### config.mk
export PLATFORM = asap7
export DESIGN_NAME = scan_sequencer
export DESIGN_NICKNAME = d
export VERILOG_FILES = /design/src/rtl/scan_sequencer.sv
export SDC_FILE = /design/constraint.sdc
export NUM_CORES = 1
export LEC_CHECK = 0
export ABC_AREA = 1
export BUFFER_PORTS_ARGS = -buffer_cell BUFx2_ASAP7_75t_R
export CAP_MARGIN = 15
export CORE_MARGIN = 1.5
export CORE_UTILIZATION = 60
export CORNER = TC
export DETAILED_ROUTE_END_ITERATION = 8
export GPL_TIMING_DRIVEN = 1
export PLACE_DENSITY = 0.91
export SLEW_MARGIN = 30
export SYNTH_ARGS = -nofsm -noshare
export SYNTH_HDL_FRONTEND = slang
export SYNTH_SLANG_ARGS = --single-unit
export TNS_END_PERCENT = 50
### constraint.sdc
# times in ps, capacitances in fF
create_clock -name clock -period 340 [get_ports clock]
set_input_delay 17 -clock clock [delete_from_list [all_inputs] [get_ports clock]]
set_output_delay 17 -clock clock [all_outputs]
set_load 5 [all_outputs]
### src/rtl/scan_sequencer.sv
// Scan-phase sequencer: walks steps 0..LAST_STEP, unpacks each 60-bit move packet
// into single move codes for the motor executor and requests a capture after each step.
// Optional build macro SCAN_TIMEOUT_EN adds a watchdog on the three wait states.
module scan_sequencer #(
  parameter int unsigned LAST_STEP      = 48,
  parameter logic [23:0] TIMEOUT_CYCLES = 24'd10_000_000
) (
  input  logic        clock,
  input  logic        reset_n,
  input  logic        start,
  input  logic        abort,
  output logic        send_setup_moves,
  output logic [5:0]  counter,
  input  logic [59:0] moves,
  input  logic        new_moves,
  output logic        move_valid,
  output logic [3:0]  move_code,
  input  logic        move_ready,
  input  logic        move_done,
  output logic        capture_req,
  input  logic        capture_done,
  output logic        busy,
  output logic        done,
  output logic        error
);

  typedef enum logic [3:0] {
    S_IDLE, S_REQ, S_WAIT_PKT, S_SCAN, S_ISSUE,
    S_WAIT_DONE, S_CAPTURE, S_WAIT_CAP, S_FINISH
  } state_t;

  state_t      state_q;
  logic [5:0]  counter_q;
  logic [59:0] shreg_q;
  logic [3:0]  nib_cnt_q;
  logic        send_setup_moves_q;
  logic        move_valid_q;
  logic [3:0]  move_code_q;
  logic        capture_req_q;
  logic        busy_q;
  logic        done_q;
  logic        error_q;
  logic [3:0]  top_nib;
  logic        wd_expired;

  assign top_nib = shreg_q[59:56];

`ifdef SCAN_TIMEOUT_EN
  logic [23:0] wd_q;
  logic        in_wait;

  assign in_wait    = (state_q == S_WAIT_PKT) || (state_q == S_WAIT_DONE) ||
                      (state_q == S_WAIT_CAP);
  assign wd_expired = in_wait && (wd_q == TIMEOUT_CYCLES - 24'd1);

  // Every path into a wait state passes through a non-wait state, which clears the count.
  always_ff @(posedge clock or negedge reset_n) begin
    if (!reset_n) begin
      wd_q <= '0;
    end else if (in_wait) begin
      wd_q <= wd_q + 24'd1;
    end else begin
      wd_q <= '0;
    end
  end
`else
  logic unused_timeout;
  assign unused_timeout = ^TIMEOUT_CYCLES;
  assign wd_expired     = 1'b0;
`endif

  always_ff @(posedge clock or negedge reset_n) begin
    if (!reset_n) begin
      state_q            <= S_IDLE;
      counter_q          <= '0;
      shreg_q            <= '0;
      nib_cnt_q          <= '0;
      send_setup_moves_q <= 1'b0;
      move_valid_q       <= 1'b0;
      move_code_q        <= '0;
      capture_req_q      <= 1'b0;
      busy_q             <= 1'b0;
      done_q             <= 1'b0;
      error_q            <= 1'b0;
    end else begin
      send_setup_moves_q <= 1'b0;
      capture_req_q      <= 1'b0;
      done_q             <= 1'b0;
      if (abort || wd_expired) begin
        state_q      <= S_IDLE;
        move_valid_q <= 1'b0;
        busy_q       <= 1'b0;
        if (wd_expired) error_q <= 1'b1;
      end else begin
        case (state_q)
          S_IDLE: begin
            if (start) begin
              counter_q          <= '0;
              error_q            <= 1'b0;
              state_q            <= S_REQ;
              busy_q             <= 1'b1;
              send_setup_moves_q <= 1'b1;
            end
          end
          S_REQ: state_q <= S_WAIT_PKT;
          S_WAIT_PKT: begin
            if (new_moves) begin
              shreg_q   <= moves;
              nib_cnt_q <= 4'd15;
              state_q   <= S_SCAN;
            end
          end
          S_SCAN: begin
            if (nib_cnt_q == 4'd0) begin
              if (counter_q < 6'(LAST_STEP)) begin
                state_q       <= S_CAPTURE;
                capture_req_q <= 1'b1;
              end else begin
                state_q <= S_FINISH;
                done_q  <= 1'b1;
              end
            end else if (top_nib == 4'd0) begin
              shreg_q   <= {shreg_q[55:0], 4'h0};
              nib_cnt_q <= nib_cnt_q - 4'd1;
            end else if ((top_nib == 4'd1) || (top_nib >= 4'd14)) begin
              error_q <= 1'b1;
              state_q <= S_IDLE;
              busy_q  <= 1'b0;
            end else begin
              state_q      <= S_ISSUE;
              move_valid_q <= 1'b1;
              move_code_q  <= top_nib;
            end
          end
          S_ISSUE: begin
            if (move_ready) begin
              move_valid_q <= 1'b0;
              shreg_q      <= {shreg_q[55:0], 4'h0};
              nib_cnt_q    <= nib_cnt_q - 4'd1;
              state_q      <= S_WAIT_DONE;
            end
          end
          S_WAIT_DONE: if (move_done) state_q <= S_SCAN;
          S_CAPTURE:   state_q <= S_WAIT_CAP;
          S_WAIT_CAP: begin
            if (capture_done) begin
              counter_q          <= counter_q + 6'd1;
              state_q            <= S_REQ;
              send_setup_moves_q <= 1'b1;
            end
          end
          S_FINISH: begin
            state_q <= S_IDLE;
            busy_q  <= 1'b0;
          end
          default: begin
            state_q <= S_IDLE;
            busy_q  <= 1'b0;
          end
        endcase
      end
    end
  end

  assign send_setup_moves = send_setup_moves_q;
  assign counter          = counter_q;
  assign move_valid       = move_valid_q;
  assign move_code        = move_code_q;
  assign capture_req      = capture_req_q;
  assign busy             = busy_q;
  assign done             = done_q;
  assign error            = error_q;

endmodule

### asap7_excerpts/config.mk
# Some lines of asap7/config.mk
# The design's config.mk overrides what is set with ?=.
export DONT_USE_CELLS          = *x1p*_ASAP7* *xp*_ASAP7*
export DONT_USE_CELLS          += SDF* ICG*
export IO_PLACER_H             ?= M4
export IO_PLACER_V             ?= M5
export MIN_ROUTING_LAYER       ?= M2
export MIN_CLK_ROUTING_LAYER   ?= M4
export MAX_ROUTING_LAYER       ?= M7
### asap7_excerpts/tech.lef
# Some lines of asap7/lef/asap7_tech_1x_201209.lef
LAYER M2
  TYPE ROUTING ;
  DIRECTION HORIZONTAL ;
  WIDTH 0.018 ;
  PITCH 0.045 0.036 ;
END M2
LAYER M3
  TYPE ROUTING ;
  DIRECTION VERTICAL ;
  PITCH 0.036 ;
  WIDTH 0.018 ;
END M3
LAYER M4
  TYPE ROUTING ;
  DIRECTION HORIZONTAL ;
  PITCH 0.048 ;
  WIDTH 0.024 ;
END M4
LAYER M5
  TYPE ROUTING ;
  DIRECTION VERTICAL ;
  PITCH 0.048 ;
  WIDTH 0.024 ;
END M5
LAYER M6
  TYPE ROUTING ;
  DIRECTION HORIZONTAL ;
  PITCH 0.064 ;
  WIDTH 0.032 ;
END M6
LAYER M7
  TYPE ROUTING ;
  DIRECTION VERTICAL ;
  PITCH 0.064 ;
  WIDTH 0.032 ;
  TYPE ROUTING ;
  DIRECTION VERTICAL ;
END M7
# Some lines of asap7/lef/asap7sc7p5t_28_R_1x_220121a.lef
SITE asap7sc7p5t
  CLASS CORE ;
  SIZE 0.054 BY 0.270 ;
END asap7sc7p5t
### asap7_excerpts/setRC.tcl
# Some lines of asap7/setRC.tcl
# kohm/um and fF/um, for estimates until the routed wires are extracted.
set_layer_rc -layer M2 -resistance 4.62311E-02 -capacitance 1.84542E-01
set_layer_rc -layer M3 -resistance 3.63251E-02 -capacitance 1.53955E-01
set_layer_rc -layer M4 -resistance 2.03083E-02 -capacitance 1.89434E-01
set_layer_rc -layer M5 -resistance 1.93005E-02 -capacitance 1.71593E-01
set_layer_rc -layer M6 -resistance 1.18619E-02 -capacitance 1.76146E-01
set_layer_rc -layer M7 -resistance 1.25311E-02 -capacitance 1.47030E-01
set_wire_rc -signal -resistance 3.23151E-02 -capacitance 1.73323E-01
set_wire_rc -clock -resistance 5.13971E-02 -capacitance 1.44549E-01
### asap7_excerpts/cells.lib
/* Excerpt of the cell library that the flow read, with its values unchanged. Cells: for some kinds
   of gate, the type with the most total area after synthesis. It also covers part of the worst
   setup path after layout. Some of that path's arcs have their delay table, with only the index
   points near the path's slews and loads. The other tables are samples, cut to their first index
   points. Units and nominal conditions, the same in each file, are given once. Everything else is
   left out. */
/* asap7/lib/NLDM/asap7sc7p5t_AO_RVT_TT_nldm_211120.lib.gz */
library (asap7sc7p5t_AO_RVT_TT_nldm_211120) {
  delay_model : table_lookup;
  capacitive_load_unit (1,ff);
  leakage_power_unit : "1pW";
  time_unit : "1ps";
  voltage_unit : "1V";
  nom_temperature : 25;
  nom_voltage : 0.7;
  operating_conditions (PVT_0P7V_25C) {
    process : 1;
    temperature : 25;
    voltage : 0.7;
  }
  cell (AOI21x1_ASAP7_75t_R) {
    area : 0.11664;
    leakage_power () {
      value : 126.959;
    }
    pin (Y) {
      direction : output;
      function : "(!A1 * !B) + (!A2 * !B)";
      max_capacitance : 23.04;
    }
    pin (A1) {
      direction : input;
      capacitance : 1.11252;
    }
    pin (A2) {
      direction : input;
      capacitance : 0.963289;
    }
    pin (B) {
      direction : input;
      capacitance : 1.13437;
    }
  }
}
/* asap7/lib/NLDM/asap7sc7p5t_INVBUF_RVT_TT_nldm_220122.lib.gz */
library (asap7sc7p5t_INVBUF_RVT_TT_nldm_211120) {
  lu_table_template (delay_template_7x7_x1) {
    variable_1 : input_net_transition;
    variable_2 : total_output_net_capacitance;
  }
  cell (BUFx24_ASAP7_75t_R) {
    area : 0.4374;
    pin (Y) {
      direction : output;
      function : "A";
      max_capacitance : 1474.56;
      timing () {
        related_pin : "A";
        timing_sense : positive_unate;
        timing_type : combinational;
        cell_fall (delay_template_7x7_x1) {
          index_1 ("10, 20, 40");
          index_2 ("46.08, 92.16");
          values ( \
            "34.6494, 43.577", \
            "38.2496, 47.2274", \
            "45.5676, 54.557" \
          );
        }
      }
    }
    pin (A) {
      direction : input;
      capacitance : 2.35026;
    }
  }
}
/* asap7/lib/NLDM/asap7sc7p5t_OA_RVT_TT_nldm_211120.lib.gz */
library (asap7sc7p5t_OA_RVT_TT_nldm_211120) {
  cell (OAI21x1_ASAP7_75t_R) {
    area : 0.11664;
    leakage_power () {
      value : 140.085;
    }
    pin (Y) {
      direction : output;
      function : "(!A1 * !A2) + (!B)";
      max_capacitance : 46.08;
    }
    pin (A1) {
      direction : input;
      capacitance : 1.1124;
    }
    pin (A2) {
      direction : input;
      capacitance : 0.952497;
    }
    pin (B) {
      direction : input;
      capacitance : 1.25069;
    }
  }
}
/* asap7/lib/NLDM/asap7sc7p5t_SEQ_RVT_TT_nldm_220123.lib */
library (asap7sc7p5t_SEQ_RVT_TT_nldm_220123) {
  lu_table_template (delay_template_7x7) {
    variable_1 : input_net_transition;
    variable_2 : total_output_net_capacitance;
  }
  power_lut_template (passive_power_template_7x1) {
    variable_1 : input_transition_time;
  }
  cell (DFFASRHQNx1_ASAP7_75t_R) {
    area : 0.37908;
    leakage_power () {
      value : 288.555;
    }
    pin (QN) {
      direction : output;
      function : "IQN";
      max_capacitance : 46.08;
      timing () {
        related_pin : "CLK";
        timing_sense : non_unate;
        timing_type : rising_edge;
        cell_fall (delay_template_7x7) {
          index_1 ("10, 20, 40");
          index_2 ("1.44, 2.88, 5.76");
          values ( \
            "59.8579, 68.9454, 82.3745", \
            "63.2169, 72.3062, 85.7377", \
            "68.8819, 77.9739, 91.4094" \
          );
        }
      }
    }
    pin (CLK) {
      direction : input;
      capacitance : 0.462899;
      internal_power () {
        when : "(!D * !RESETN * !SETN * !QN)";
        rise_power (passive_power_template_7x1) {
          index_1 ("5, 10, 20");
          values ( \
            "0.267014, 0.264108, 0.259228" \
          );
        }
      }
    }
    pin (D) {
      direction : input;
      capacitance : 0.561679;
    }
    pin (RESETN) {
      direction : input;
      capacitance : 0.73979;
    }
    pin (SETN) {
      direction : input;
      capacitance : 1.07945;
    }
    ff (IQN,IQNN) {
      clear : "!SETN";
      clocked_on : "CLK";
      next_state : "!D";
      preset : "!RESETN";
    }
  }
}
/* asap7/lib/NLDM/asap7sc7p5t_SIMPLE_RVT_TT_nldm_211120.lib.gz */
library (asap7sc7p5t_SIMPLE_RVT_TT_nldm_211120) {
  lu_table_template (delay_template_7x7_x1) {
    variable_1 : input_net_transition;
    variable_2 : total_output_net_capacitance;
  }
  cell (AND2x2_ASAP7_75t_R) {
    area : 0.08748;
    pin (Y) {
      direction : output;
      function : "(A * B)";
      max_capacitance : 92.16;
      timing () {
        related_pin : "B";
        timing_sense : positive_unate;
        timing_type : combinational;
        cell_fall (delay_template_7x7_x1) {
          index_1 ("40, 80");
          index_2 ("1.44, 2.88");
          values ( \
            "30.8326, 34.0313", \
            "39.9316, 43.3393" \
          );
        }
      }
    }
    pin (A) {
      direction : input;
      capacitance : 0.483326;
    }
    pin (B) {
      direction : input;
      capacitance : 0.526322;
    }
  }
  cell (NAND2x2_ASAP7_75t_R) {
    area : 0.1458;
    pin (Y) {
      direction : output;
      function : "(!A) + (!B)";
      max_capacitance : 92.16;
      timing () {
        related_pin : "B";
        timing_sense : negative_unate;
        timing_type : combinational;
        cell_fall (delay_template_7x7_x1) {
          index_1 ("40, 80");
          index_2 ("1.44, 2.88");
          values ( \
            "13.0418, 17.0663", \
            "16.1875, 21.5632" \
          );
        }
      }
    }
    pin (A) {
      direction : input;
      capacitance : 1.92205;
    }
    pin (B) {
      direction : input;
      capacitance : 2.03952;
    }
  }
  cell (NAND3x2_ASAP7_75t_R) {
    area : 0.2916;
    leakage_power () {
      value : 233.971;
    }
    pin (Y) {
      direction : output;
      function : "(!A) + (!B) + (!C)";
      max_capacitance : 92.16;
    }
    pin (A) {
      direction : input;
      capacitance : 2.64384;
    }
    pin (B) {
      direction : input;
      capacitance : 2.58437;
    }
    pin (C) {
      direction : input;
      capacitance : 2.38467;
    }
  }
  cell (NOR2x1_ASAP7_75t_R) {
    area : 0.08748;
    leakage_power () {
      value : 82.0628;
    }
    pin (Y) {
      direction : output;
      function : "(!A * !B)";
      max_capacitance : 46.08;
    }
    pin (A) {
      direction : input;
      capacitance : 1.00136;
    }
    pin (B) {
      direction : input;
      capacitance : 1.01718;
    }
  }
  cell (NOR2x2_ASAP7_75t_R) {
    area : 0.1458;
    pin (Y) {
      direction : output;
      function : "(!A * !B)";
      max_capacitance : 92.16;
      timing () {
        related_pin : "A";
        timing_sense : negative_unate;
        timing_type : combinational;
        cell_fall (delay_template_7x7_x1) {
          index_1 ("20, 40");
          index_2 ("2.88, 5.76");
          values ( \
            "16.426, 21.2654", \
            "21.9103, 27.9938" \
          );
        }
      }
    }
    pin (A) {
      direction : input;
      capacitance : 1.93079;
    }
    pin (B) {
      direction : input;
      capacitance : 2.05083;
    }
  }
  cell (OR3x2_ASAP7_75t_R) {
    area : 0.10206;
    pin (Y) {
      direction : output;
      function : "(A) + (B) + (C)";
      max_capacitance : 92.16;
      timing () {
        related_pin : "C";
        timing_sense : positive_unate;
        timing_type : combinational;
        cell_fall (delay_template_7x7_x1) {
          index_1 ("10, 20, 40");
          index_2 ("5.76, 11.52, 23.04");
          values ( \
            "46.9183, 57.9874, 77.7488", \
            "48.9779, 60.0371, 79.8043", \
            "52.843, 63.8436, 83.6166" \
          );
        }
      }
    }
    pin (A) {
      direction : input;
      capacitance : 0.59146;
    }
    pin (B) {
      direction : input;
      capacitance : 0.551112;
    }
    pin (C) {
      direction : input;
      capacitance : 0.58047;
    }
  }
}
# Word level (Yosys, flattened, before mapping)
# Cells that the tools add are included.
# W data, S select, Z words.
op_classes:
  n_eq_ne: 27
  n_reduce_logical: 16
  addsub: 2
  n_bitwise: 4
  n_lt_le_gt_ge: 2
  n_mux: 54
ops:
  columns: ["operator", "n"]
  rows:
  - ["$mux W60", 4]
  - ["$pmux W60 S3", 1]
  - ["$mux W4", 13]
  - ["$pmux W4 S8", 1]
  - ["$ne A3 B3 Y1 const B", 9]
  - ["$mux W1", 26]
  - ["$reduce_and A6 Y1", 3]
  - ["$eq A4 B3 Y1 const B", 4]
  - ["$ne A2 B2 Y1 const B", 8]
  - ["$reduce_and A5 Y1", 3]
  - ["$logic_not A4 Y1", 3]
  - ["$mux W6", 2]
  - ["$pmux W4 S3", 1]
  - ["$pmux W6 S2", 1]
  - ["$eq A4 B1 Y1 const B", 2]
  - ["$eq A4 B2 Y1 const B", 2]
  - ["$add A6 B1 Y6 const B", 1]
  - ["$lt A6 B6 Y1 const B", 1]
  - ["$pmux W1 S2", 3]
  - ["$reduce_bool A3 Y1", 2]
  - ["$reduce_or A6 Y1", 1]
  - ["$ge A4 B4 Y1 const B", 1]
  - ["$ne A4 B4 Y1 const B", 1]
  - ["$not A1 Y1", 4]
  - ["other kinds (7)", 8]
word_totals:
  out_inout_bits: 16
  wordCells: 116
  reg_bits: 84
  inputBits: 68

# Logic depth before layout (Yosys ltp)
depth:
  ltp_word: 7
  ltp_mapped: 10

# Least setup slack after synthesis
# Ideal clock, no wire load.
synth_timing:
  path_type: "flip-flop to flip-flop"
  from: "reg state_q[0]"
  to: "reg shreg_q[57]"
  n_path_buf: 2
  required_ps: 318.6
  setup_time_ps: 21.4
  setup_slack_ps: 33.5
  arrival_ps: 285.1
  stages_incl_launch_ff: 10
  cell_sequence: "DFFASRHQNx1 > NAND2x1 > INVx1 > NAND2x2 > NAND2x2 > BUFx4f > BUFx3 > AOI21x1 > NAND3x2 > NAND2x2"
synth_between:
  elab_chain_cells: 3
  word_cells_on_any_way: 10
synth_rtl:
  columns: ["element", "line_no", "rtl"]
  rows:
  - ["start: declaration", "32", "state_t state_q;"]
  - ["start signal: assignment", "74", "state_q <= S_IDLE;"]
  - ["start signal: assignment", "90", "state_q <= S_IDLE;"]
  - ["start signal: assignment", "100", "state_q <= S_REQ;"]
  - ["$eq A4 B2 Y1 / $eq A4 B3 Y1 (equally long branches)", "95", "case (state_q)"]
  - ["$ne A2 B2 Y1 (no source line) / $reduce_bool A3 Y1 (equally long branches)", null, null]
  - ["$reduce_and A6 Y1 (no source line)", null, null]
  - ["end signal: assignment", "108", "shreg_q <= moves;"]
  - ["end signal: assignment", "123", "shreg_q <= {shreg_q[55:0], 4'h0};"]
  - ["end signal: assignment", "138", "shreg_q <= {shreg_q[55:0], 4'h0};"]
  - ["end: declaration", "34", "logic [59:0] shreg_q;"]
# Parallel ways exist; a longest one is shown, timed or not.
# A chain may end at the register's enable or synchronous reset.

# Final worst setup path
layout_timing:
  from: "reg state_q[2]"
  to: "reg shreg_q[24]"
# Same word-level chain as after synthesis.

# Use of the excerpt's cells after synthesis
synth_cell_usage:
  columns: ["cell_type", "n", "area_um2"]
  rows:
  - ["DFFASRHQNx1", 84, 31.843]
  - ["NAND3x2", 50, 14.580]
  - ["OAI21x1", 81, 9.448]
  - ["NAND2x2", 55, 8.019]
  - ["AOI21x1", 60, 6.998]
  - ["NOR2x1", 75, 6.561]
  - ["AND2x2", 8, 0.700]
  - ["NOR2x2", 3, 0.437]
  - ["OR3x2", 1, 0.102]
  - ["types not in the excerpt (22)", 248, 21.462]
  - ["total", 665, 100.150]

# Cell delays on the worst setup path of the routed design
# Extracted parasitics: loads include the wires, and delays are computed at the effective capacitance, not at the whole load.
layout_path_start:
  path_type: "flip-flop to flip-flop"
  launch_clk_at_ps: 65.8
layout_path_arcs:
  columns: ["cell_type", "pins", "edges", "input_wire_delay_ps", "input_slew_ps", "fanout", "output_load_fF", "cell_delay_ps", "out_arrival_ps"]
  rows:
  - ["DFFASRHQNx1", "CLK to QN", "rise to fall", 0.0, 27.3, 5, 4.67, 82.6, 148.4]
  - ["AND2x2", "B to Y", "fall to fall", 0.3, 52.3, 1, 1.94, 34.7, 183.4]
  - ["NAND2x2", "A to Y", "fall to rise", 0.1, 13.0, 4, 4.37, 18.9, 202.5]
  - ["NOR2x2", "A to Y", "rise to fall", 0.5, 27.7, 3, 3.13, 18.9, 221.8]
  - ["OR3x2", "C to Y", "fall to fall", 0.1, 21.3, 3, 6.58, 50.7, 272.6]
  - ["BUFx24", "A to Y", "fall to fall", 0.2, 32.9, 32, 78.97, 38.6, 311.5]
  - ["NAND3x2", "C to Y", "fall to rise", 39.5, 128.5, 1, 2.33, 49.4, 400.4]
  - ["NAND2x2", "B to Y", "rise to fall", 0.3, 47.3, 1, 0.61, 11.2, 411.8]
layout_path_end:
  arrival_ps: 411.9
  required_ps: 400.4
  setup_slack_ps: -11.4

==> reports/metrics.yaml <==
outcome:
  status: "finished, violations left"
  violations: "setup timing"
min_path:
  hp-class: "primary input to flop"
  hold_start: "new_moves"
  min_delay_path_depth: 6
  worstHoldEndpoint: "state_q[1]$_DFFE_PN0P_"
route:
  drtPass1Iterations: 4
  ant_nets: 0
  drt_iter0_drc: 127
  wirelength_um: 1800
  via_count: 6433
  wl_per_cell_um: 1.780
  viasPerCell: 6.363
  drc_errors: 0
synth:
  synth_warnings: 1
  synth.top_cell.area_share: 0.3180
  ys_top_cells_by_area: "DFFASRHQNx1, NAND3x2, OAI21x1"
  ys_top_cells_by_count: "INVx1, DFFASRHQNx1, OAI21x1"
  synthMostInstantiatedCell: "INVx1"
  postSynthAreaPerCell_um2: 0.1506
  synth_area_um2: 100.2
  synthDistinctLibCells: 31
  synth_seq_cells: 84
  synth_area_leader_cell: "DFFASRHQNx1"
  async_reset_ff_frac: 1.000
  synthCells: 665
  ys_seq_area_frac: 0.3180
  ys.flop_type: "DFFASRHQNx1"
placed_design:
  place_area_um2: 111.8
  placed_cells: 916
  post-dp-hpwl_um: 1274
  pre_cts_slack_ps: 10.50
  portBuffers: 83
  routabilityCongestion: 0.5557
floorplan:
  die_h_um: 15.92
  io_pins: 84
  initial_core_util: 0.6115
  die_area_um2: 253.4
  die_x_um: 15.92
  core_um2: 163.8
  rows: 47
setup_path:
  end_kind: "flop"
  cp.required_ps: 400
  worst-r2r-setup-slack_ps: -11
  cp-start-kind: "flop"
  reg2reg_from: "state_q[2]$_DFFE_PN0P_"
  crit_arrival_ps: 412
  worstPathMaxFanout: 32
  r2r_cells: 7
  critPathKind: "flop to flop"
  worstReg2RegEnd: "shreg_q[24]$_DFFE_PN0P_"
cts:
  cts_inserted_buffers: 9
  worstSkewPairLatency_ps: 66
  cts.sinks: 84
  cts_tree: "built"
  clk_pin_slew_ps: 27
  clockBufferDepth: 2
  htreeDepth: 3
  clockRootBuffer: "BUFx4"
final_layout:
  insertedDiodeCount: 0
  area_growth_pct: 20.43
  final_cell_area_um2: 120.6
  drive_above_1_share: 0.3784
  nNetsFinal: 980
  fin_cells: 1011
global_routing:
  grt_max_degree: 65
  overflow: 0
  grt_usage: 0.08814
  grt_pass1_vias: 6167
  grt_pass1_wl_um: 2892
power_and_ir_drop:
  p_sw_mw: 1.038
  cellPowerDensity_mw_per_mm2: 16690
  p_comb_frac: 0.645
  peakVddDrop_v: 0.008344
  fin_total_pwr_mw: 2.013
  pwr-share-clk: 0.094
  seqPwrFrac: 0.260
  p_int_uw: 975.1
  swShare: 0.5157
  p_leak_nw: 83.06
timing:
  finalWorstSetupSlack_ps: -11.43
  min_period_ps: 351.4
  fin_crit_sh: 1.034
  drv_slew: 0
  max_freq_mhz: 2845
  fin_skew_ps: 4.710
  relSlewSlack: 0.5677
  finalHoldViolCount: 0
  worst_pin_slew_ps: 138.3
  finalSetupViolations: 23
flow_run:
  max_cap_viol_count: 0
-- worst max-delay path by stage --
| stage | slack, ps | to | cells past startpoint | startpoint |
|---|---|---|---|---|
| 2_1_floorplan | 34 | shreg_q[57]$_DFFE_PN0P_ | 9 | state_q[0]$_DFFE_PN0P_ |
| 3_3_place_gp | 19 | shreg_q[24]$_DFFE_PN0P_ | 8 | state_q[0]$_DFFE_PN0P_ |
| 3_5_place_dp | 10 | shreg_q[3]$_DFFE_PN0P_ | 10 | state_q[1]$_DFFE_PN0P_ |
| 4_1_cts | 8 | shreg_q[3]$_DFFE_PN0P_ | 10 | state_q[1]$_DFFE_PN0P_ |
| 5_1_grt | -10 | shreg_q[49]$_DFFE_PN0P_ | 8 | state_q[2]$_DFFE_PN0P_ |
| 6_report | -11 | shreg_q[24]$_DFFE_PN0P_ | 7 | state_q[2]$_DFFE_PN0P_ |
-- through the flow --
stage	utilization	hold WS [ps]	setup TNS [ps]
final	0.7364	6.909	-97.63
after global routing	0.7364	4.623	-172.5
after CTS	0.7230	3.810	0
after detailed placement	0.6824	45.77	0
after global placement	0.6824	45.48	0
after floorplan	-	-4.163	0
-- area by class of cell --
cell class                      count  area [um^2]
Inverter                          104        4.695
Clock buffer                       12        1.400
Multi-Input combinational cell    437        58.93
Tie cell                           84        3.674
Tap cell                           94        2.741
Clock inverter                      4       0.3645
Sequential cell                    84        31.84
Fill cell                         722        43.17
Timing Repair Buffer              192        16.96
-- per-layer routing --
| metal | wire [um] | GRT usage | up-vias | part of all wire |
|---|---|---|---|---|
| M4 | 176 | 0.01838 | 57 | 0.098 |
| M2 | 598 | 0.1980 | 3563 | 0.33 |
| M5 | 76 | 0.03044 | 0 | 0.042 |
| M6 | 0 | 0 | 0 | 0 |
| M3 | 949 | 0.1826 | 342 | 0.53 |
| M1 | - | - | 2471 | - |
| M7 | 0 | 0 | - | 0 |
-- registers in the layout, indices dropped and copies added (netlist names) --
signal and count:
done 1, error 1, counter 6, move_code 4, send_setup_moves 1, shreg_q 60
nib_cnt_q 4, move_valid 1, capture_req 1, state_q 4, busy 1
-- power by group through the flow --
stage	Sequential (mW)	Combinational (mW)	Clock (mW)
finish	0.524	1.30	0.190
global route	0.532	1.36	0.200
CTS	0.527	1.25	0.192
detailed placement	0.536	1.24	0
global placement	0.533	1.22	0
floorplan	0.525	1.15	0
-- logic make-up (layout without fill, tap and decap cells) --
kind of cell,after synthesis,after routing,synth area share
other,1,84,0.0004367
AOI/OAI and AO/OA,163,163,0.1866
buffers and inverters,143,312,0.09841
DFF,84,84,0.3180
xor gates and xnor gates,5,5,0.008007
and+or+nand+nor,269,269,0.3886
-- cell usage in the layout, fill, tap and decap left out, drive strengths merged --
cell and n:
BUF 204, INV 108, NAND2 93, DFFASRHQN 84, TIEHI 84, OAI21 81, NOR2 78, NAND3 71
AOI21 60, AND3 11, OA21 10, AO21 9, AND2 8, XOR2 4, NOR3 3, OR3 3
OAI22 2, OR4 1, XNOR2 1, AND4 1, AOI22 1
-- repair_timing --
action                                  CTS  global route
gates resized for setup                   0             7
hold endpoints to repair                110             0
hold buffers                             67             0
endpoints found under the setup margin    0            61
setup buffers                             0             9
-- worst max-delay path: stages, from the launching register on --
cell,delay [ps]
DFFASRHQNx1,83
AND2x2,35
NAND2x2,19
NOR2x2,19
OR3x2,51
BUFx24,39
NAND3x2,49
NAND2x2,11
(Power assumes the default switching activity.)
